--- src/rtl/macro_arbiter_rr_bin_pkg.sv ---
// Shared definitions for the round-robin binary arbiter: pick priority selectors
// and the arbiter FSM state encoding.
package macro_arbiter_rr_bin_pkg;

    localparam int PRIORITY_LOWER_FIRST  = 0;
    localparam int PRIORITY_HIGHER_FIRST = 1;

    typedef enum logic {
        ARB_IDLE  = 1'b0,
        ARB_GRANT = 1'b1
    } arb_state_e;

endpackage

--- src/rtl/macro_arbiter_rr_mask.sv ---
// Round-robin priority mask: thermometer code with every bit at or above the
// pointer set. Purely combinational.
module macro_arbiter_rr_mask #(
    parameter int INPUT_COUNT = 4,
    parameter int PTR_W       = $clog2(INPUT_COUNT)
) (
    input  logic [PTR_W-1:0]       pointer,
    output logic [INPUT_COUNT-1:0] mask
);

    generate
        for (genvar gi = 0; gi < INPUT_COUNT; gi++) begin : g_mask
            assign mask[gi] = (PTR_W'(gi) >= pointer);
        end
    endgenerate

endmodule

--- src/rtl/macro_pick1_priority_bin.sv ---
// Pick-one priority selector: returns the binary index of the lowest (or highest)
// set request bit, plus a found flag.
module macro_pick1_priority_bin
    import macro_arbiter_rr_bin_pkg::*;
#(
    parameter int WIDTH    = 4,
    parameter int PRIORITY = PRIORITY_LOWER_FIRST,
    parameter int IDX_W    = (WIDTH > 1) ? $clog2(WIDTH) : 1
) (
    input  logic [WIDTH-1:0] req,
    output logic             found,
    output logic [IDX_W-1:0] idx
);

    always_comb begin
        found = 1'b0;
        idx   = '0;
        if (PRIORITY == PRIORITY_LOWER_FIRST) begin
            // Scan downward so the last hit written is the lowest set bit.
            for (int i = WIDTH - 1; i >= 0; i--) begin
                if (req[i]) begin
                    found = 1'b1;
                    idx   = IDX_W'(i);
                end
            end
        end else begin
            for (int i = 0; i < WIDTH; i++) begin
                if (req[i]) begin
                    found = 1'b1;
                    idx   = IDX_W'(i);
                end
            end
        end
    end

endmodule

--- src/rtl/macro_arbiter_rr_bin.sv ---
// Registered round-robin arbiter with binary grant and valid/ready handshake.
// Optional MACRO_ARBITER_RR_LOCK_EN adds a lock input for burst ownership.
module macro_arbiter_rr_bin
    import macro_arbiter_rr_bin_pkg::*;
#(
    parameter int INPUT_COUNT = 4
) (
    input  logic                           clk,
    input  logic                           resetn,
    input  logic [INPUT_COUNT-1:0]         req,
    input  logic                           gnt_ready,
`ifdef MACRO_ARBITER_RR_LOCK_EN
    input  logic                           lock,
`endif
    output logic                           gnt_valid,
    output logic [$clog2(INPUT_COUNT)-1:0] gnt_addr,
    output logic [INPUT_COUNT-1:0]         gnt_onehot
);

    localparam int ADDR_W = $clog2(INPUT_COUNT);

    arb_state_e              state_reg, state_next;
    logic [ADDR_W-1:0]       addr_reg, addr_next;
    logic [ADDR_W-1:0]       ptr_reg, ptr_next;
    logic [ADDR_W-1:0]       ptr_adv;
    logic [ADDR_W-1:0]       mask_ptr;
    logic [INPUT_COUNT-1:0]  mask;
    logic                    masked_found, unmasked_found;
    logic [ADDR_W-1:0]       masked_idx, unmasked_idx;
    logic [ADDR_W-1:0]       pick;
    logic                    accept;
    logic                    lock_accept;

    assign accept = (state_reg == ARB_GRANT) && gnt_ready;

`ifdef MACRO_ARBITER_RR_LOCK_EN
    assign lock_accept = accept && lock;
`else
    assign lock_accept = 1'b0;
`endif

    // Explicit wrap keeps the pointer in range when INPUT_COUNT is not a power of two.
    assign ptr_adv  = (addr_reg == ADDR_W'(INPUT_COUNT - 1)) ? '0 : addr_reg + 1'b1;
    // Back-to-back grants must already see the rotated priority.
    assign mask_ptr = (accept && !lock_accept) ? ptr_adv : ptr_reg;

    macro_arbiter_rr_mask #(
        .INPUT_COUNT (INPUT_COUNT),
        .PTR_W       (ADDR_W)
    ) u_mask (
        .pointer (mask_ptr),
        .mask    (mask)
    );

    macro_pick1_priority_bin #(
        .WIDTH    (INPUT_COUNT),
        .PRIORITY (PRIORITY_LOWER_FIRST),
        .IDX_W    (ADDR_W)
    ) u_pick_masked (
        .req   (req & mask),
        .found (masked_found),
        .idx   (masked_idx)
    );

    macro_pick1_priority_bin #(
        .WIDTH    (INPUT_COUNT),
        .PRIORITY (PRIORITY_LOWER_FIRST),
        .IDX_W    (ADDR_W)
    ) u_pick_unmasked (
        .req   (req),
        .found (unmasked_found),
        .idx   (unmasked_idx)
    );

    assign pick = masked_found ? masked_idx : unmasked_idx;

    always_comb begin
        state_next = state_reg;
        addr_next  = addr_reg;
        ptr_next   = ptr_reg;
        if (accept && !lock_accept) begin
            ptr_next = ptr_adv;
        end
        case (state_reg)
            ARB_IDLE: begin
                if (unmasked_found) begin
                    addr_next  = pick;
                    state_next = ARB_GRANT;
                end
            end
            ARB_GRANT: begin
                if (accept) begin
                    if (lock_accept && req[addr_reg]) begin
                        addr_next = addr_reg;
                    end else if (unmasked_found) begin
                        addr_next = pick;
                    end else begin
                        addr_next  = '0;
                        state_next = ARB_IDLE;
                    end
                end
            end
            default: begin
                addr_next  = '0;
                state_next = ARB_IDLE;
            end
        endcase
    end

    always_ff @(posedge clk or negedge resetn) begin
        if (!resetn) begin
            state_reg <= ARB_IDLE;
            addr_reg  <= '0;
            ptr_reg   <= '0;
        end else begin
            state_reg <= state_next;
            addr_reg  <= addr_next;
            ptr_reg   <= ptr_next;
        end
    end

    assign gnt_valid = (state_reg == ARB_GRANT);
    assign gnt_addr  = addr_reg;

    generate
        for (genvar gi = 0; gi < INPUT_COUNT; gi++) begin : g_onehot
            assign gnt_onehot[gi] = gnt_valid && (addr_reg == ADDR_W'(gi));
        end
    endgenerate

endmodule

--- config.mk ---
export PLATFORM = asap7
export DESIGN_NAME = macro_arbiter_rr_bin
export DESIGN_NICKNAME = d
export VERILOG_FILES = /design/src/rtl/macro_arbiter_rr_bin_pkg.sv /design/src/rtl/macro_arbiter_rr_mask.sv /design/src/rtl/macro_pick1_priority_bin.sv /design/src/rtl/macro_arbiter_rr_bin.sv
export SDC_FILE = /design/constraint.sdc
export NUM_CORES = 1
export LEC_CHECK = 0
export ABC_AREA = 1
export BUFFER_PORTS_ARGS = -buffer_cell BUFx2_ASAP7_75t_R
export CAP_MARGIN = 10
export CORE_AREA = 1 1 5.1 5.3
export CORNER = TC
export CTS_BUF_LIST = BUFx2_ASAP7_75t_R
export DETAILED_ROUTE_END_ITERATION = 10
export DIE_AREA = 0 0 6.1 6.3
export MAX_ROUTING_LAYER = M5
export PLACE_DENSITY = 0.66
export SLEW_MARGIN = 5
export SYNTH_ARGS = -nofsm -noshare
export SYNTH_HDL_FRONTEND = slang
export SYNTH_HIERARCHICAL = 1
export SYNTH_MINIMUM_KEEP_SIZE = 0
export SYNTH_SLANG_ARGS = --single-unit
--- constraint.sdc ---
# times in ps, capacitances in fF
create_clock -name clk -period 310 [get_ports clk]
set_clock_uncertainty 5 [all_clocks]
set_input_delay 15.5 -clock clk [delete_from_list [all_inputs] [get_ports clk]]
set_output_delay 15.5 -clock clk [all_outputs]
set_load 10 [all_outputs]
--- asap7_excerpts/config.mk ---
# From asap7/config.mk (excerpt)
# A value set with ?= is a default, which the design's own settings replace.
export DONT_USE_CELLS          = *x1p*_ASAP7* *xp*_ASAP7*
export DONT_USE_CELLS          += SDF* ICG*
export IO_PLACER_H             ?= M4
export IO_PLACER_V             ?= M5
export MIN_ROUTING_LAYER       ?= M2
export MIN_CLK_ROUTING_LAYER   ?= M4
export MAX_ROUTING_LAYER       ?= M7
--- asap7_excerpts/tech.lef ---
# From asap7/lef/asap7_tech_1x_201209.lef (excerpt)
LAYER M1
  TYPE ROUTING ;
  DIRECTION VERTICAL ;
  PITCH 0.036 ;
  WIDTH 0.018 ;
END M1
LAYER M2
  TYPE ROUTING ;
  DIRECTION HORIZONTAL ;
  WIDTH 0.018 ;
  PITCH 0.045 0.036 ;
END M2
LAYER M3
  TYPE ROUTING ;
  DIRECTION VERTICAL ;
  PITCH 0.036 ;
  WIDTH 0.018 ;
END M3
LAYER M4
  TYPE ROUTING ;
  DIRECTION HORIZONTAL ;
  PITCH 0.048 ;
  WIDTH 0.024 ;
END M4
LAYER M5
  TYPE ROUTING ;
  DIRECTION VERTICAL ;
  PITCH 0.048 ;
  WIDTH 0.024 ;
END M5
LAYER M6
  TYPE ROUTING ;
  DIRECTION HORIZONTAL ;
  PITCH 0.064 ;
  WIDTH 0.032 ;
END M6
LAYER M7
  TYPE ROUTING ;
  DIRECTION VERTICAL ;
  PITCH 0.064 ;
  WIDTH 0.032 ;
  TYPE ROUTING ;
  DIRECTION VERTICAL ;
END M7
# From asap7/lef/asap7sc7p5t_28_R_1x_220121a.lef (excerpt)
SITE asap7sc7p5t
  CLASS CORE ;
  SIZE 0.054 BY 0.270 ;
END asap7sc7p5t
--- asap7_excerpts/setRC.tcl ---
# From asap7/setRC.tcl (excerpt)
# Resistance in kohm and capacitance in fF, per um of wire. Final timing uses extracted values instead.
set_layer_rc -layer M2 -resistance 4.62311E-02 -capacitance 1.84542E-01
set_layer_rc -layer M3 -resistance 3.63251E-02 -capacitance 1.53955E-01
set_layer_rc -layer M4 -resistance 2.03083E-02 -capacitance 1.89434E-01
set_layer_rc -layer M5 -resistance 1.93005E-02 -capacitance 1.71593E-01
set_layer_rc -layer M6 -resistance 1.18619E-02 -capacitance 1.76146E-01
set_layer_rc -layer M7 -resistance 1.25311E-02 -capacitance 1.47030E-01
set_wire_rc -signal -resistance 3.23151E-02 -capacitance 1.73323E-01
set_wire_rc -clock -resistance 5.13971E-02 -capacitance 1.44549E-01
--- asap7_excerpts/cells.lib ---
/* Parts of the Liberty data used for synthesis and timing (excerpt, values as in the source). It
   holds, for a selection of cell families, the type with the most instances after synthesis of the
   first run. Some cells of the worst setup path after layout of the first run are included. Some of
   that path's arcs have their delay table, in full. All files have the units and conditions of the
   first. Everything else is left out. */
/* asap7/lib/NLDM/asap7sc7p5t_OA_RVT_TT_nldm_211120.lib.gz */
library (asap7sc7p5t_OA_RVT_TT_nldm_211120) {
  delay_model : table_lookup;
  capacitive_load_unit (1,ff);
  leakage_power_unit : "1pW";
  time_unit : "1ps";
  voltage_unit : "1V";
  nom_temperature : 25;
  nom_voltage : 0.7;
  operating_conditions (PVT_0P7V_25C) {
    process : 1;
    temperature : 25;
    voltage : 0.7;
  }
  cell (OAI21x1_ASAP7_75t_R) {
    area : 0.11664;
    leakage_power () {
      value : 140.085;
    }
    pin (Y) {
      direction : output;
      function : "(!A1 * !A2) + (!B)";
    }
    pin (A1) {
      direction : input;
      capacitance : 1.1124;
    }
    pin (A2) {
      direction : input;
      capacitance : 0.952497;
    }
    pin (B) {
      direction : input;
      capacitance : 1.25069;
    }
  }
}
/* asap7/lib/NLDM/asap7sc7p5t_SIMPLE_RVT_TT_nldm_211120.lib.gz */
library (asap7sc7p5t_SIMPLE_RVT_TT_nldm_211120) {
  lu_table_template (delay_template_7x7_x1) {
    variable_1 : input_net_transition;
    variable_2 : total_output_net_capacitance;
  }
  cell (AND2x2_ASAP7_75t_R) {
    area : 0.08748;
    leakage_power () {
      value : 149.786;
    }
    pin (Y) {
      direction : output;
      function : "(A * B)";
    }
    pin (A) {
      direction : input;
      capacitance : 0.483326;
    }
    pin (B) {
      direction : input;
      capacitance : 0.526322;
    }
  }
  cell (NAND2x1_ASAP7_75t_R) {
    area : 0.08748;
    pin (Y) {
      direction : output;
      function : "(!A) + (!B)";
      timing () {
        related_pin : "A";
        timing_sense : negative_unate;
        timing_type : combinational;
        cell_rise (delay_template_7x7_x1) {
          index_1 ("5, 10, 20, 40, 80, 160, 320");
          index_2 ("0.72, 1.44, 2.88, 5.76, 11.52, 23.04, 46.08");
          values ( \
            "10.3771, 13.3413, 19.1228, 30.5845, 53.379, 98.8811, 189.833", \
            "12.0925, 15.154, 20.9162, 32.3863, 55.2153, 100.62, 191.583", \
            "15.7507, 18.7545, 24.5881, 36.0576, 58.8838, 104.254, 195.214", \
            "21.3315, 25.3203, 32.1452, 43.7216, 66.2966, 111.945, 202.613", \
            "29.1912, 34.8475, 43.9521, 58.3469, 81.6269, 126.7, 217.199", \
            "40.4332, 48.1528, 60.5689, 80.4883, 110.823, 157.212, 247.532", \
            "57.4361, 67.6185, 84.5849, 111.54, 153.242, 214.379, 309.309" \
          );
        }
      }
    }
    pin (A) {
      direction : input;
      capacitance : 0.990183;
    }
    pin (B) {
      direction : input;
      capacitance : 0.990331;
    }
  }
  cell (NOR2x2_ASAP7_75t_R) {
    area : 0.1458;
    leakage_power () {
      value : 164.126;
    }
    pin (Y) {
      direction : output;
      function : "(!A * !B)";
      timing () {
        related_pin : "B";
        timing_sense : negative_unate;
        timing_type : combinational;
        cell_fall (delay_template_7x7_x1) {
          index_1 ("5, 10, 20, 40, 80, 160, 320");
          index_2 ("1.44, 2.88, 5.76, 11.52, 23.04, 46.08, 92.16");
          values ( \
            "7.57852, 10.0167, 14.8267, 24.2517, 43.0262, 80.4816, 155.398", \
            "9.17407, 11.6296, 16.5004, 25.9813, 44.7766, 82.1907, 157.094", \
            "11.8038, 14.945, 20.0166, 29.4381, 48.2054, 85.619, 160.568", \
            "15.4181, 19.7415, 26.3428, 36.6075, 55.2911, 92.6431, 167.442", \
            "20.3562, 26.1443, 35.2838, 48.8873, 69.9344, 107.437, 181.927", \
            "27.1927, 35.0518, 47.4939, 66.1956, 94.2054, 136.107, 210.979", \
            "36.7279, 47.3142, 63.9741, 89.743, 127.333, 184.934, 269.099" \
          );
        }
      }
    }
    pin (A) {
      direction : input;
      capacitance : 1.93079;
    }
    pin (B) {
      direction : input;
      capacitance : 2.05083;
    }
  }
}
== After elaboration in Yosys (flattened, before gate mapping) ==
Index checks and enable logic that the tools add are counted.
Word-level totals
  flip-flop bits (word level): 5
  bits of input ports: 7
  output and inout bits: 7
  logic and storage cells: 47
Cells by class
  add/sub/neg operators: 1
  order comparisons: 3
  equality and inequality tests: 5
  multiplexer cells: 26
  bitwise gates (word level): 2
  reductions and logical operators: 7
Operators with widths (number)
  $mux 2: 14
  $mux 1: 10
  $logic_and 1x1->1: 5
  $and 4x4->4: 1
  $eq 2x2->1 const B: 2
  $ge 1x2->1 const A: 2
  $ne 2x1->1 const B: 2
  $pmux 2 s2: 1
  $add 2x1->2 const B: 1
  $eq 2x1->1 const B: 1
  $ge 2x2->1 const A: 1
  $logic_not 2->1: 1
  $pmux 1 s2: 1
  $reduce_and 2->1: 1
  $not 1->1: 1

== Longest topological paths before layout ==
Gate-level depths: netlist of the first run.
  depth in word-level cells: 13
  gate-level depth with buffers: 11
  gate-level depth less buffers: 11

== Cells and area by module ==
The synthesis of the first run kept the hierarchy.
By module, submodules not included
  macro_arbiter_rr_bin: times used 1, cells an instance 39, area an instance 5.045 um^2, seq. area each 1.895 um^2
  macro_pick1_priority_bin: times used 2, cells an instance 9, area an instance 0.962 um^2, seq. area each 0.000 um^2
  macro_arbiter_rr_mask: times used 1, cells an instance 5, area an instance 0.335 um^2, seq. area each 0.000 um^2

== Worst setup path before layout of the first run ==
No wires, ideal clock.
  path kind: register to register
  start point: register state_reg (netlist: gnt_valid)
  end point: register addr_reg[1] (netlist: gnt_addr[1])
  library setup time: 25.9 ps
  arrival time: 276.9 ps
  data required time: 279.1 ps
  setup slack: 2.2 ps
  cell stages (with the launch flop): 11
  path buffers: 0
  clock period less this slack: 307.8 ps
  cell sequence: DFFASRHQNx1 > INVx6 > AO21x1 > OAI21x1 > NAND2x1 > AND2x2 > NOR2x2 > NAND2x2 > AND2x2 > NOR2x1 > OAI21x1
Between the ends
  longest elaborated chain between the ends: 11
  elaborated cells on any way between the ends: 21
  classes of those cells: 3 x order compare; 2 x eq/ne; 12 x mux; 2 x bitwise; 2 x reduce/logical
RTL lines
  start, declared: line macro_arbiter_rr_bin.sv:22  | arb_state_e state_reg, state_next;
  start signal, assigned: line macro_arbiter_rr_bin.sv:116  | state_reg <= state_next;
  $logic_and 1x1->1 (*): line macro_arbiter_rr_bin.sv:34  | assign accept = (state_reg == ARB_GRANT) && gnt_ready;
  $mux 2 (*): line macro_arbiter_rr_bin.sv:45  | assign mask_ptr = (accept && !lock_accept) ? ptr_adv : ptr_reg;
  net mask_ptr[1]: line macro_arbiter_rr_bin.sv:26  | logic [ADDR_W-1:0] mask_ptr;
  $ge 2x2->1 (*): line macro_arbiter_rr_mask.sv:13  | assign mask[gi] = (PTR_W'(gi) >= pointer);
  net mask[2]: line macro_arbiter_rr_bin.sv:27  | logic [INPUT_COUNT-1:0] mask;
  $and 4x4->4 (*): line macro_arbiter_rr_bin.sv:60  | .req (req & mask),
  $mux 1 (*) (3 in a row): line macro_pick1_priority_bin.sv:21  | if (req[i]) begin
  net masked_found: line macro_arbiter_rr_bin.sv:28  | logic masked_found, unmasked_found;
  $mux 2 (*): line macro_arbiter_rr_bin.sv:75  | assign pick = masked_found ? masked_idx : unmasked_idx;
  $mux 2: line macro_arbiter_rr_bin.sv:95  | end else if (unmasked_found) begin
  $mux 2: line macro_arbiter_rr_bin.sv:92  | if (accept) begin
  $pmux 2 s2 (*): line macro_arbiter_rr_bin.sv:84  | case (state_reg)
  end signal, assigned: line macro_arbiter_rr_bin.sv:117  | addr_reg <= addr_next;
  end, declared: line macro_arbiter_rr_bin.sv:23  | logic [ADDR_W-1:0] addr_reg, addr_next;
The timed path passes the listed nets; every way through them passes the cells marked *. The select of a mux whose other input is x is not followed.
A chain may end at the register's enable or synchronous reset.

== Worst setup path in the final report of the first run ==
Same ends and word-level chain as after synthesis.

== Cells and area after synthesis of the first run, for the excerpt's cell types ==
Cells by type
  NOR2x2: number 7, area 1.021 um^2
  OAI21x1: number 7, area 0.816 um^2
  AND2x2: number 6, area 0.525 um^2
  NAND2x1: number 4, area 0.350 um^2
  types not in the excerpt (14): number 38, area 4.593 um^2
  total: number 62, area 7.305 um^2

== Worst setup path after layout of the first run, arc by arc ==
Loads are pin plus wire capacitance. Wire resistance can move a delay away from a plain table lookup.
Start of the path
  path kind: register to register
  launch clock arrival: 35.1 ps
Arc by arc
  DFFASRHQNx1: timing arc CLK->QN, transitions rise->fall, wire delay to the input 0.0 ps, slew at the input 10.9 ps, fanout 2, load 4.19 fF, cell delay 75.2 ps
  INVx6: timing arc A->Y, transitions fall->rise, wire delay to the input 0.3 ps, slew at the input 48.5 ps, fanout 4, load 2.93 fF, cell delay 15.0 ps
  AO21x1: timing arc A1->Y, transitions rise->rise, wire delay to the input 0.1 ps, slew at the input 16.4 ps, fanout 1, load 1.32 fF, cell delay 22.0 ps
  OAI21x1: timing arc B->Y, transitions rise->fall, wire delay to the input 0.1 ps, slew at the input 16.3 ps, fanout 4, load 3.64 fF, cell delay 20.1 ps
  NAND2x1: timing arc A->Y, transitions fall->rise, wire delay to the input 0.5 ps, slew at the input 29.3 ps, fanout 1, load 0.69 fF, cell delay 18.2 ps
  AND2x2: timing arc B->Y, transitions rise->rise, wire delay to the input 0.1 ps, slew at the input 17.6 ps, fanout 2, load 3.37 fF, cell delay 27.9 ps
  NOR2x2: timing arc B->Y, transitions rise->fall, wire delay to the input 0.3 ps, slew at the input 20.4 ps, fanout 2, load 3.97 fF, cell delay 16.9 ps
  NAND2x2: timing arc A->Y, transitions fall->rise, wire delay to the input 0.2 ps, slew at the input 20.4 ps, fanout 4, load 3.30 fF, cell delay 19.6 ps
  AND2x2: timing arc B->Y, transitions rise->rise, wire delay to the input 0.2 ps, slew at the input 22.8 ps, fanout 1, load 0.99 fF, cell delay 23.7 ps
  NOR2x1: timing arc A->Y, transitions rise->fall, wire delay to the input 0.0 ps, slew at the input 9.9 ps, fanout 1, load 1.01 fF, cell delay 11.4 ps
  OAI21x1: timing arc A2->Y, transitions fall->rise, wire delay to the input 0.1 ps, slew at the input 12.4 ps, fanout 1, load 0.93 fF, cell delay 13.1 ps
At the end point
  arrival time: 300.0 ps
  data required time: 321.7 ps
  setup slack: 21.7 ps

==> results of run 1 <==
[logic make-up after synthesis]
kind of cell,count (synthesis)
AO/OA/AOI/OAI,11
XOR/XNOR,1
other,2
buffers and inverters,13
AND/OR/NAND/NOR,30
flip-flops,5
[how the worst max path moves through the flow]
stage	slack, ps	to	from
floorplan	2	gnt_addr[1]$_DFFE_PN0P_	gnt_valid$_DFF_PN0_
global placement	17	gnt_addr[1]$_DFFE_PN0P_	gnt_valid$_DFF_PN0_
detailed placement	14	gnt_addr[1]$_DFFE_PN0P_	gnt_valid$_DFF_PN0_
CTS	20	gnt_addr[1]$_DFFE_PN0P_	gnt_valid$_DFF_PN0_
global route	10	gnt_addr[1]$_DFFE_PN0P_	gnt_valid$_DFF_PN0_
finish	22	gnt_addr[1]$_DFFE_PN0P_	gnt_valid$_DFF_PN0_
[worst reg2reg max path, stage delays in order, from the launching register on]
cell	delay [ps]
DFFASRHQNx1	75
INVx6	15
AO21x1	22
OAI21x1	20
NAND2x1	19
AND2x2	28
NOR2x2	17
NAND2x2	20
AND2x2	24
NOR2x1	11
OAI21x1	13
[routing by layer]
layer,part of all wire,vias up
M1,-,231
M2,0.35,250
M3,0.49,19
M4,0.11,4
M5,0.036,0
M6,0,0
M7,0,-
[area by class of cell]
cell class                      count  area (um^2)
Tap cell                           30        0.875
Fill cell                         107         6.40
Inverter                           12        0.714
Timing Repair Buffer               19         1.43
Sequential cell                     5         1.90
Tie cell                            6        0.262
Multi-Input combinational cell     42         4.53
Clock buffer                        4        0.292
[Yosys cell counts, types with 2 or more instances]
library cell | instances | area share
AND2x2 | 6 | 0.072
AND3x1 | 4 | 0.048
AO21x1 | 2 | 0.024
AOI21x1 | 2 | 0.032
DFFASRHQNx1 | 5 | 0.26
INVx1 | 5 | 0.030
INVx2 | 4 | 0.032
INVx3 | 2 | 0.020
NAND2x1 | 4 | 0.048
NAND2x2 | 2 | 0.040
NOR2x1 | 6 | 0.072
NOR2x2 | 7 | 0.14
OAI21x1 | 7 | 0.11
TIEHIx1 | 2 | 0.012
[per-stage QoR]
step	hold WS [ps]	cells	cell area, um^2
floorplan	-10.7	66	7.48
global placement	6.57	111	9.49
detailed placement	6.59	111	9.49
CTS	11.4	118	10.0
global route	12.1	118	10.0
finish	11.3	118	10.0
[cells in the final DEF (no fill, tap or decap)]
cell and instances:
BUFx2 20, OAI21x1 7, NOR2x2 7, AND2x2 6, NOR2x1 6, TIEHIx1 6
INVx1 5, DFFASRHQNx1 5, INVx2 4, NAND2x1 4, AND3x1 4, BUFx3 3
AO21x1 2, AOI21x1 2, NAND2x2 2, INVx3 2, INVx6 1, OR2x2 1
XNOR2x2 1
[power groups by stage]
| stage | clock network (W) | registers, W | logic [W] |
|---|---|---|---|
| 3_5_place_dp | 0 | 0.0000291 | 0.000100 |
| 5_1_grt | 0.0000215 | 0.0000290 | 0.000104 |
| 4_1_cts | 0.0000206 | 0.0000288 | 0.000101 |
| 3_3_place_gp | 0 | 0.0000290 | 0.0000997 |
| 2_1_floorplan | 0 | 0.0000296 | 0.0000822 |
| 6_report | 0.0000204 | 0.0000288 | 0.0000999 |
==> summary.txt, run 1 <==
Global route
  – Grt ovf: 0
  – GRT Max-Usage Layer: M2
  – GR Util M2: 0.0822
  – Vias in the first global route: between 500 and 600
  – M4 Track Usage GR: 0.0241
  – Global-route wire length before repair: 199 um
  – Largest net degree at the start of global routing: 7
  – GRT Resource Usage Total: 0.0536
  – GR Layer Usage M3: 0.0806

Clocking
  – TritonCTS clock tree: done
  – # H-tree levels: 1
  – Reg clk slew, reported paths: 12 ps
  – Clock tree buffer depth: 2
  – Root buffer cell: BUFx2
  – PostCTS Resize Cnt: 0
  – Clock Latency Late Sink: 36 ps
  – TritonCTS Buffers: 3
  – Post-CTS Setup Repair Bufs: 0
  – Clock Sink Count: 5
  – CTS Hold Bufs: 3

Floorplan
  – Die X: 6.10 um
  – Core area: 16.4 um^2
  – Full die area: 38.4 um^2
  – # rows: 15
  – Starting Density: 0.445
  – Die height: around 6.3 um
  – I/O pin total: 14

Placement
  – Placer Congestion: 0.517
  – Buffers on Ports: 13
  – Worst slack, placed: ~14 ps
  – Hpwl dp: between 100 and 150 um

Detailed routing
  – ANT nets after route: 0
  – Routed wl M4: 12 um
  – Drt wl/cell: 0.949 um
  – Vias: a little over 500
  – DR iter-0 viols: 10
  – M2 WL: 39 um
  – Total wire length: 112 um
  – DR WL M3: 55 um
  – TritonRoute pass-1 iters: 2
  – Drt drc: 0
  – Avg Vias per Cell: about 4.3

Final layout
  – Fin util: 0.610
  – Share of layout cells above drive strength 1: 0.534
  – Ant. Diodes: 0
  – Layout net count: 96
  – Area Overhead vs Synth: 36.9%

Pwr
  – Worst vdd ir: 0.00451 V
  – Leakage: 7.32 nW
  – Int Power: 0.0000720 W
  – Combinational power share: 0.670
  – Power, Total: 0.000149 W
  – Net Sw Frac: 0.517
  – Sequential Power Share: 0.193
  – Clock network power share: 0.137
  – Power per cell area: 14,900 nW/um^2
  – Sw power: slightly below 0.00008 W

Worst setup path
  – R2r worst-path depth: 10
  – R2R Setup Slk: 22 ps
  – Largest stage delay, worst path: 75 ps
  – CP bufs+invs: 1
  – Critical path arrival: 300 ps
  – CP delay by family, top: simple AND/OR/NAND/NOR gates
  – Critical Path Source Type: flip-flop
  – Slowest cell on the critical path: DFFASRHQNx1
  – CP Data Required Time: 322 ps
  – Reg2reg end: gnt_addr[1]$_DFFE_PN0P_
  – Crit. End Element: flip-flop
  – Worst Path Max Fanout: 4
  – Cell count along the critical path: 10
  – CP Cell Sequence: INVx6 > AO21x1 > OAI21x1 > NAND2x1 > AND2x2 > NOR2x2 > NAND2x2 > AND2x2 > NOR2x1 > OAI21x1
  – Critical path type: reg2reg
  – R2R Path Start: gnt_valid$_DFF_PN0_

Min path
  – Hold Path Sink: gnt_addr[0]$_DFFE_PN0P_
  – Hold path startpoint: gnt_ready
  – Hold Path Class: in2reg
  – Worst hold stages: 3

Timing
  – Fmax: 3.47 GHz
  – RSZ-0062 raised after global routing: no
  – Slew headroom: 0.838
  – Min cycle time layout: 288 ps
  – Worst setup margin: 21.7 ps
  – Final Hold Fails: 0
  – Final setup TNS: 0 ps
  – Slew Viols, Final: 0
  – Final setup fails: 0
  – Measured slew at the worst slew-check pin: 52.0 ps
  – Final period utilization: 0.930

Logic synthesis
  – Yosys reg bits: 5
  – Syn avg cell area: between 0.1 and 0.15 um^2
  – Post-synth top flop: DFFASRHQNx1
  – Largest family of logic cells by synthesized area: simple AND/OR/NAND/NOR gates
  – Yosys warns: 35
  – Area share of xor/xnor cells in the synthesized design: 0.0220
  – Post-synth cell types: 18
  – Complex-gate fraction of the synthesized area: 0.168
  – Synth Instances: 62
  – Syn Std Cell Area: 7.31 um^2
  – Simple-gate area share of the yosys netlist: 0.431
  – Post-synthesis sequential area ratio: 0.259
  – Post-synthesis adder-cell area fraction: 0
  – Asr flop ratio synth: 1.00

Outcome
  – Status: finished clean

Flow run
  – Maximum capacitance violations: 0
No activity file was read; power rests on OpenSTA's default activity.
==> run 2: changes to the inputs <==
Settings changed: ABC_AREA 1 to 0, CTS_BUF_LIST BUFx2_ASAP7_75t_R to BUFx16f_ASAP7_75t_R, PLACE_DENSITY 0.66 to 0.58.
==> summary.txt, run 2 <==
Outcome
  – Status: complete, but fails checks
  – Failing checks: negative setup slack

Floorplan
  – Die height: 6.30 um
  – Core area: 16.4 um^2
  – Full die area: 38.4 um^2
  – I/O pin total: 14
  – # rows: 15
  – Die X: 6.10 um
  – Starting Density: 0.370

Detailed routing
  – Vias: approximately 500
  – TritonRoute pass-1 iters: 2
  – ANT nets after route: 0
  – Drt drc: 0
  – Total wire length: 111 um
  – DR iter-0 viols: 6
  – Avg Vias per Cell: around 4.5
  – Drt wl/cell: 0.991 um

Timing
  – Slew headroom: 0.841
  – Measured slew at the worst slew-check pin: about 50 ps
  – Fmax: 3.21 GHz
  – Final setup TNS: -3.21 ps
  – RSZ-0062 raised after global routing: yes
  – Worst setup margin: -1.61 ps
  – Min cycle time layout: a little over 300 ps
  – Final Hold Fails: 0
  – Final period utilization: 1.01
  – Slew Viols, Final: 0
  – Final setup fails: 2

Logic synthesis
  – Area contributors post-synth: DFFASRHQNx1 31%, AND2x2 8.7%, AOI21x1 7.7%
  – Syn avg cell area: around 0.12 um^2
  – Yosys reg bits: 5
  – Synth Instances: 52
  – Post-synthesis sequential area ratio: 0.313
  – Post-synth cell types: 19
  – Post-synth top flop: DFFASRHQNx1
  – Synth top area share: 0.313
  – Asr flop ratio synth: 1.00
  – Commonest cells in the netlist: 6 x AND2x2, 6 x INVx1, 5 x AND3x1, 5 x DFFASRHQNx1, 5 x NOR2x1
  – Syn Std Cell Area: 6.07 um^2
  – Synth area leader: DFFASRHQNx1
  – Yosys warns: 35

Final layout
  – Ant. Diodes: 0
  – Most frequent cells in the layout: 15 x BUFx2, 7 x INVx1, 7 x BUFx3
  – Final instance area: 9.99 um^2
  – # fillers: 109
  – Area Overhead vs Synth: 64.7%
  – Most common cell after layout, fill and taps aside: BUFx2
  – Share of layout cells above drive strength 1: 0.524
  – Layout net count: 90

Clocking
  – Clock Sink Count: 5
  – TritonCTS Buffers: 3
  – Clock tree buffer depth: 2
  – PostCTS Resize Cnt: 0
  – TritonCTS clock tree: done
  – Root buffer cell: BUFx16f
  – Clock Latency Late Sink: 34 ps
  – Reg clk slew, reported paths: 7 ps
  – # H-tree levels: 1

Worst setup path
  – CP Data Required Time: 333 ps
  – Critical path arrival: 334 ps
  – R2R Setup Slk: -2 ps
  – Critical Path Source Type: flip-flop
  – Worst Path Max Fanout: 4
  – Crit. End Element: flip-flop
  – Reg2reg end: gnt_addr[0]$_DFFE_PN0P_
  – R2r worst-path depth: 9
  – R2R Path Start: gnt_addr[1]$_DFFE_PN0P_
  – Critical path type: reg2reg

Min path
  – Hold Path Class: in2async

Pwr
  – Power per cell area: 20,500 nW/um^2
  – Worst vdd ir: around 0.0066 V
  – Leakage: 8.65 nW

Global route
  – Grt ovf: 0
  – GRT Resource Usage Total: 0.0591
  – Largest net degree at the start of global routing: 6
  – Global-route wire length before repair: 210 um
  – Vias in the first global route: 521

Placement
  – Buffers on Ports: 13
  – Hpwl dp: roughly 96 um
  – Placer Congestion: approximately 0.5
  – Post-DP Area: 8.75 um^2

Flow run
  – Maximum capacitance violations: 0
[run 2: cell count changes after synthesis, sizes merged]
cell,delta
AND3,+1
AO32,+2
AOI21,+2
INV,-3
NAND2,-3
NOR2,-8
OA21,+2
OAI21,-6
OR3,+1
OR4,+2
[run 2: timing repair]
action / 4_1_cts / 5_1_grt
endpoints found under the hold margin: 5 / 0
setup buffers: 1 / 0
endpoints found under the setup margin: 2 / 2
pin swaps: 1 / 0
hold buffers: 2 / 0
[run 2: routing by layer]
layer | global-route usage | wire [um] | up-vias
M1 | - | - | 220
M2 | 0.0886 | 41 | 249
M3 | 0.0830 | 54 | 23
M4 | 0.0218 | 9 | 9
M5 | 0.0316 | 6 | 0
M6 | - | 0 | 0
M7 | - | 0 | -
[run 2: per-stage QoR]
stage / total power (W) / instances / util / worst slack (ps) / hold WS [ps]
after CTS: 0.000206 / 112 / 0.609 / -2.17 / 1.79
after floorplan: 0.0000996 / 56 / - / -15.0 / -10.7
after global placement: 0.000122 / 105 / 0.533 / -0.900 / 7.23
final: 0.000205 / 112 / 0.609 / -1.61 / 1.94
after detailed placement: 0.000122 / 105 / 0.533 / -1.77 / 7.07
after global routing: 0.000212 / 112 / 0.609 / -13.2 / 2.36
[run 2: kinds of logic (layout without fill, tap and decap cells)]
kind of cell | Yosys count | in the layout | share of synthesized area
compound gates | 11 | 11 | 0.202
xor+xnor | 1 | 1 | 0.0288
buf+inv | 10 | 36 | 0.0865
flops | 5 | 5 | 0.313
other cells | 2 | 6 | 0.0144
simple gates | 23 | 23 | 0.356
[run 2: area by class of cell]
type / instances / area [um^2] / area share
tie cells: 6 / 0.262 / 0.0263
multi-input cells: 35 / 3.62 / 0.362
clock buffers: 3 / 0.962 / 0.0964
well taps: 30 / 0.875 / 0.0876
repair buffers: 23 / 1.85 / 0.185
flip-flops and latches: 5 / 1.90 / 0.190
clock inverters: 1 / 0.0437 / 0.00438
inverters: 9 / 0.481 / 0.0482
[run 2: critical path, stage by stage, from the launching register on]
cell and delay (ps):
DFFASRHQNx1 65, XNOR2x1 27, AND3x1 21, AOI21x1 24, NOR2x1 14, AND2x2 25, OR4x2 46, AND2x2 23
AO21x1 20, AO32x2 34
[run 2: how the worst max path moves through the flow]
stage	start	endpoint	slack [ps]	cells past startpoint
3_5_place_dp	gnt_addr[1]$_DFFE_PN0P_	gnt_addr[1]$_DFFE_PN0P_	-2	9
5_1_grt	gnt_addr[0]$_DFFE_PN0P_	gnt_addr[1]$_DFFE_PN0P_	-13	10
2_1_floorplan	gnt_addr[0]$_DFFE_PN0P_	gnt_addr[1]$_DFFE_PN0P_	-15	9
3_3_place_gp	gnt_addr[1]$_DFFE_PN0P_	gnt_addr[1]$_DFFE_PN0P_	-0.9	9
6_report	gnt_addr[1]$_DFFE_PN0P_	gnt_addr[0]$_DFFE_PN0P_	-2	9
4_1_cts	gnt_addr[0]$_DFFE_PN0P_	gnt_addr[1]$_DFFE_PN0P_	-2	10
[run 2: report_power, final]
group          internal, W  switching, W
clock            0.0000671     0.0000137
sequential       0.0000251    0.00000361
combinational    0.0000395     0.0000562
total             0.000132     0.0000735
==> run 3: changes to the inputs <==
Settings changed: CELL_PAD_IN_SITES_DETAIL_PLACEMENT set to 0, CELL_PAD_IN_SITES_GLOBAL_PLACEMENT set to 1, CORE_AREA 1 1 5.1 5.3 to unset, CORE_UTILIZATION set to 37, DIE_AREA 0 0 6.1 6.3 to unset, HOLD_SLACK_MARGIN set to 8.0, PLACE_DENSITY 0.58 to 0.74.
==> summary.txt, run 3 (same netlist as run 2, synthesis figures left out) <==
Outcome
  – Status: complete, but fails checks
  – Failing checks: negative setup slack

Floorplan
  – # rows: 14
  – Full die area: 36.6 um^2
  – Starting Density: 0.402
  – I/O pin total: 14
  – Core area: 15.1 um^2
  – Die X: 6.05 um
  – Die height: 6.05 um

Flow run
  – Maximum capacitance violations: 0

Worst setup path
  – R2R Setup Slk: -1 ps
  – CP Data Required Time: roughly 330 ps
  – Critical path arrival: 333 ps
  – CP Cell Sequence: XNOR2x1 > AND3x1 > AOI21x1 > NOR2x1 > AND2x2 > OR4x2 > AND2x2 > AO21x1 > AO32x2
  – R2r worst-path depth: 9
  – R2R Path Start: gnt_addr[1]$_DFFE_PN0P_
  – Critical path type: reg2reg
  – Slowest cell on the critical path: DFFASRHQNx1
  – Reg2reg end: gnt_addr[1]$_DFFE_PN0P_
  – CP dominant cell by count: AND2x2
  – Critical Path Source Type: flip-flop
  – Worst Path Max Fanout: 4
  – Largest stage delay, worst path: 65 ps
  – Crit. End Element: flip-flop

Pwr
  – Leakage: between 8 and 9 nW
  – Int Power: 0.000133 W
  – Sequential Power Share: 0.139
  – Worst vdd ir: between 0.005 and 0.006 V
  – Combinational power share: 0.471
  – Net Sw Frac: 0.356
  – Power per cell area: 20,400 nW/um^2
  – Clock network power share: 0.390
  – Sw power: 0.0000734 W

Min path
  – Hold Path Sink: gnt_valid$_DFF_PN0_
  – Hold path startpoint: gnt_ready
  – Worst hold stages: 3
  – Hold Path Class: in2reg

Detailed routing
  – DR iter-0 viols: 0
  – Vias: roughly 520
  – TritonRoute pass-1 iters: 1
  – Drt drc: 0
  – Avg Vias per Cell: 4.68
  – ANT nets after route: 0
  – Drt wl/cell: 1.06 um
  – Total wire length: 119 um

Clocking
  – Reg clk slew, reported paths: 7 ps
  – TritonCTS clock tree: done
  – Root buffer cell: BUFx16f
  – Clock Latency Late Sink: around 34 ps
  – Clock tree buffer depth: 2
  – TritonCTS Buffers: 3
  – Clock Sink Count: 5
  – # H-tree levels: 1

Final layout
  – Share of layout cells above drive strength 1: 0.536
  – Most frequent cells in the layout: 16 x BUFx2, 8 x BUFx3, 7 x INVx1
  – Most common cell after layout, fill and taps aside: BUFx2
  – Ant. Diodes: 0
  – Layout net count: 92
  – Area Overhead vs Synth: 66.4%

Timing
  – Fmax: between 3 and 4 GHz
  – Final Hold Fails: 0
  – Measured slew at the worst slew-check pin: 50.9 ps
  – Min cycle time layout: 311 ps
  – Slew headroom: 0.841
  – WHS: 15.6 ps
  – Slew Viols, Final: 0
  – Worst setup margin: -1.04 ps
  – RSZ-0062 raised after global routing: yes
  – Final setup fails: 2
  – Final period utilization: 1.00

Placement
  – Hpwl dp: about 96 um
  – Worst slack, placed: -3.66 ps
  – Buffers on Ports: 13
  – Placer Congestion: 0.507

Global route
  – Global-route wire length before repair: 212 um
  – GRT Resource Usage Total: 0.0638
  – Largest net degree at the start of global routing: 6
  – Vias in the first global route: 531
  – Grt ovf: 0
run 3: cell types whose count changed in the layout (fill, tap and decap cells not counted):
cell   delta
BUFx3     +1
BUFx2     +1
run 3: area by class of cell:
cell class	count	area [um^2]
clock buffer	3	0.962
inverter	9	0.481
multi-input combinational	35	3.62
clock inverter	1	0.0437
tie	6	0.262
fill	91	5.02
tap	28	0.816
sequential	5	1.90
timing repair buffer	25	2.01
run 3: metrics by stage:
| stage | TNS [ps] | std cells | utilization | instance area [um^2] | power [W] |
|---|---|---|---|---|---|
| final | -1.22 | 112 | 0.668 | 10.1 | 0.000206 |
| after global routing | -22.4 | 112 | 0.668 | 10.1 | 0.000212 |
| after CTS | -0.969 | 112 | 0.668 | 10.1 | 0.000207 |
| after detailed placement | -6.35 | 103 | 0.575 | 8.69 | 0.000122 |
| after global placement | -4.10 | 103 | 0.575 | 8.69 | 0.000122 |
| after floorplan | -29.0 | 56 | - | 6.33 | 0.0000996 |
run 3: per-layer routing:
layer | wire, um | track usage | part of all wire
M4 | 10 | 0.0215 | 0.084
M5 | 4 | 0.0270 | 0.034
M6 | 0 | - | 0
M3 | 56 | 0.0951 | 0.47
M2 | 47 | 0.0970 | 0.39
M7 | 0 | - | 0
run 3: what timing repair did:
item / in CTS / in global routing
pin swaps: 0 / 0
hold endpoints to repair: 5 / 0
gates resized for setup: 0 / 0
setup endpoints to repair: 2 / 2
hold buffers: 3 / 0
setup buffers: 2 / 0
run 3: worst max-delay path by stage:
stage,end,slack [ps],cells past startpoint,from
after floorplan,gnt_addr[1]$_DFFE_PN0P_,-15,9,gnt_addr[0]$_DFFE_PN0P_
after global placement,gnt_addr[1]$_DFFE_PN0P_,-2,10,gnt_addr[0]$_DFFE_PN0P_
after detailed placement,gnt_addr[1]$_DFFE_PN0P_,-4,10,gnt_addr[0]$_DFFE_PN0P_
after CTS,gnt_addr[1]$_DFFE_PN0P_,-1,9,gnt_addr[0]$_DFFE_PN0P_
after global routing,gnt_addr[1]$_DFFE_PN0P_,-11,10,gnt_addr[0]$_DFFE_PN0P_
final,gnt_addr[1]$_DFFE_PN0P_,-1,9,gnt_addr[1]$_DFFE_PN0P_
run 3: power groups by stage:
| stage | sequential (W) | combinational (W) | clock (W) |
|---|---|---|---|
| after floorplan | 0.0000311 | 0.0000685 | 0 |
| after global placement | 0.0000288 | 0.0000933 | 0 |
| after detailed placement | 0.0000289 | 0.0000934 | 0 |
| after CTS | 0.0000286 | 0.0000976 | 0.0000809 |
| after global routing | 0.0000290 | 0.000101 | 0.0000824 |
| final | 0.0000286 | 0.0000971 | 0.0000805 |
run 3: critical path, delay by kind of cell (launching register included):
family,cells,cell delay [ps]
flip-flops,1,65
XOR/XNOR,1,26
AND/OR/NAND/NOR,5,128
AO/OA/AOI/OAI,3,79
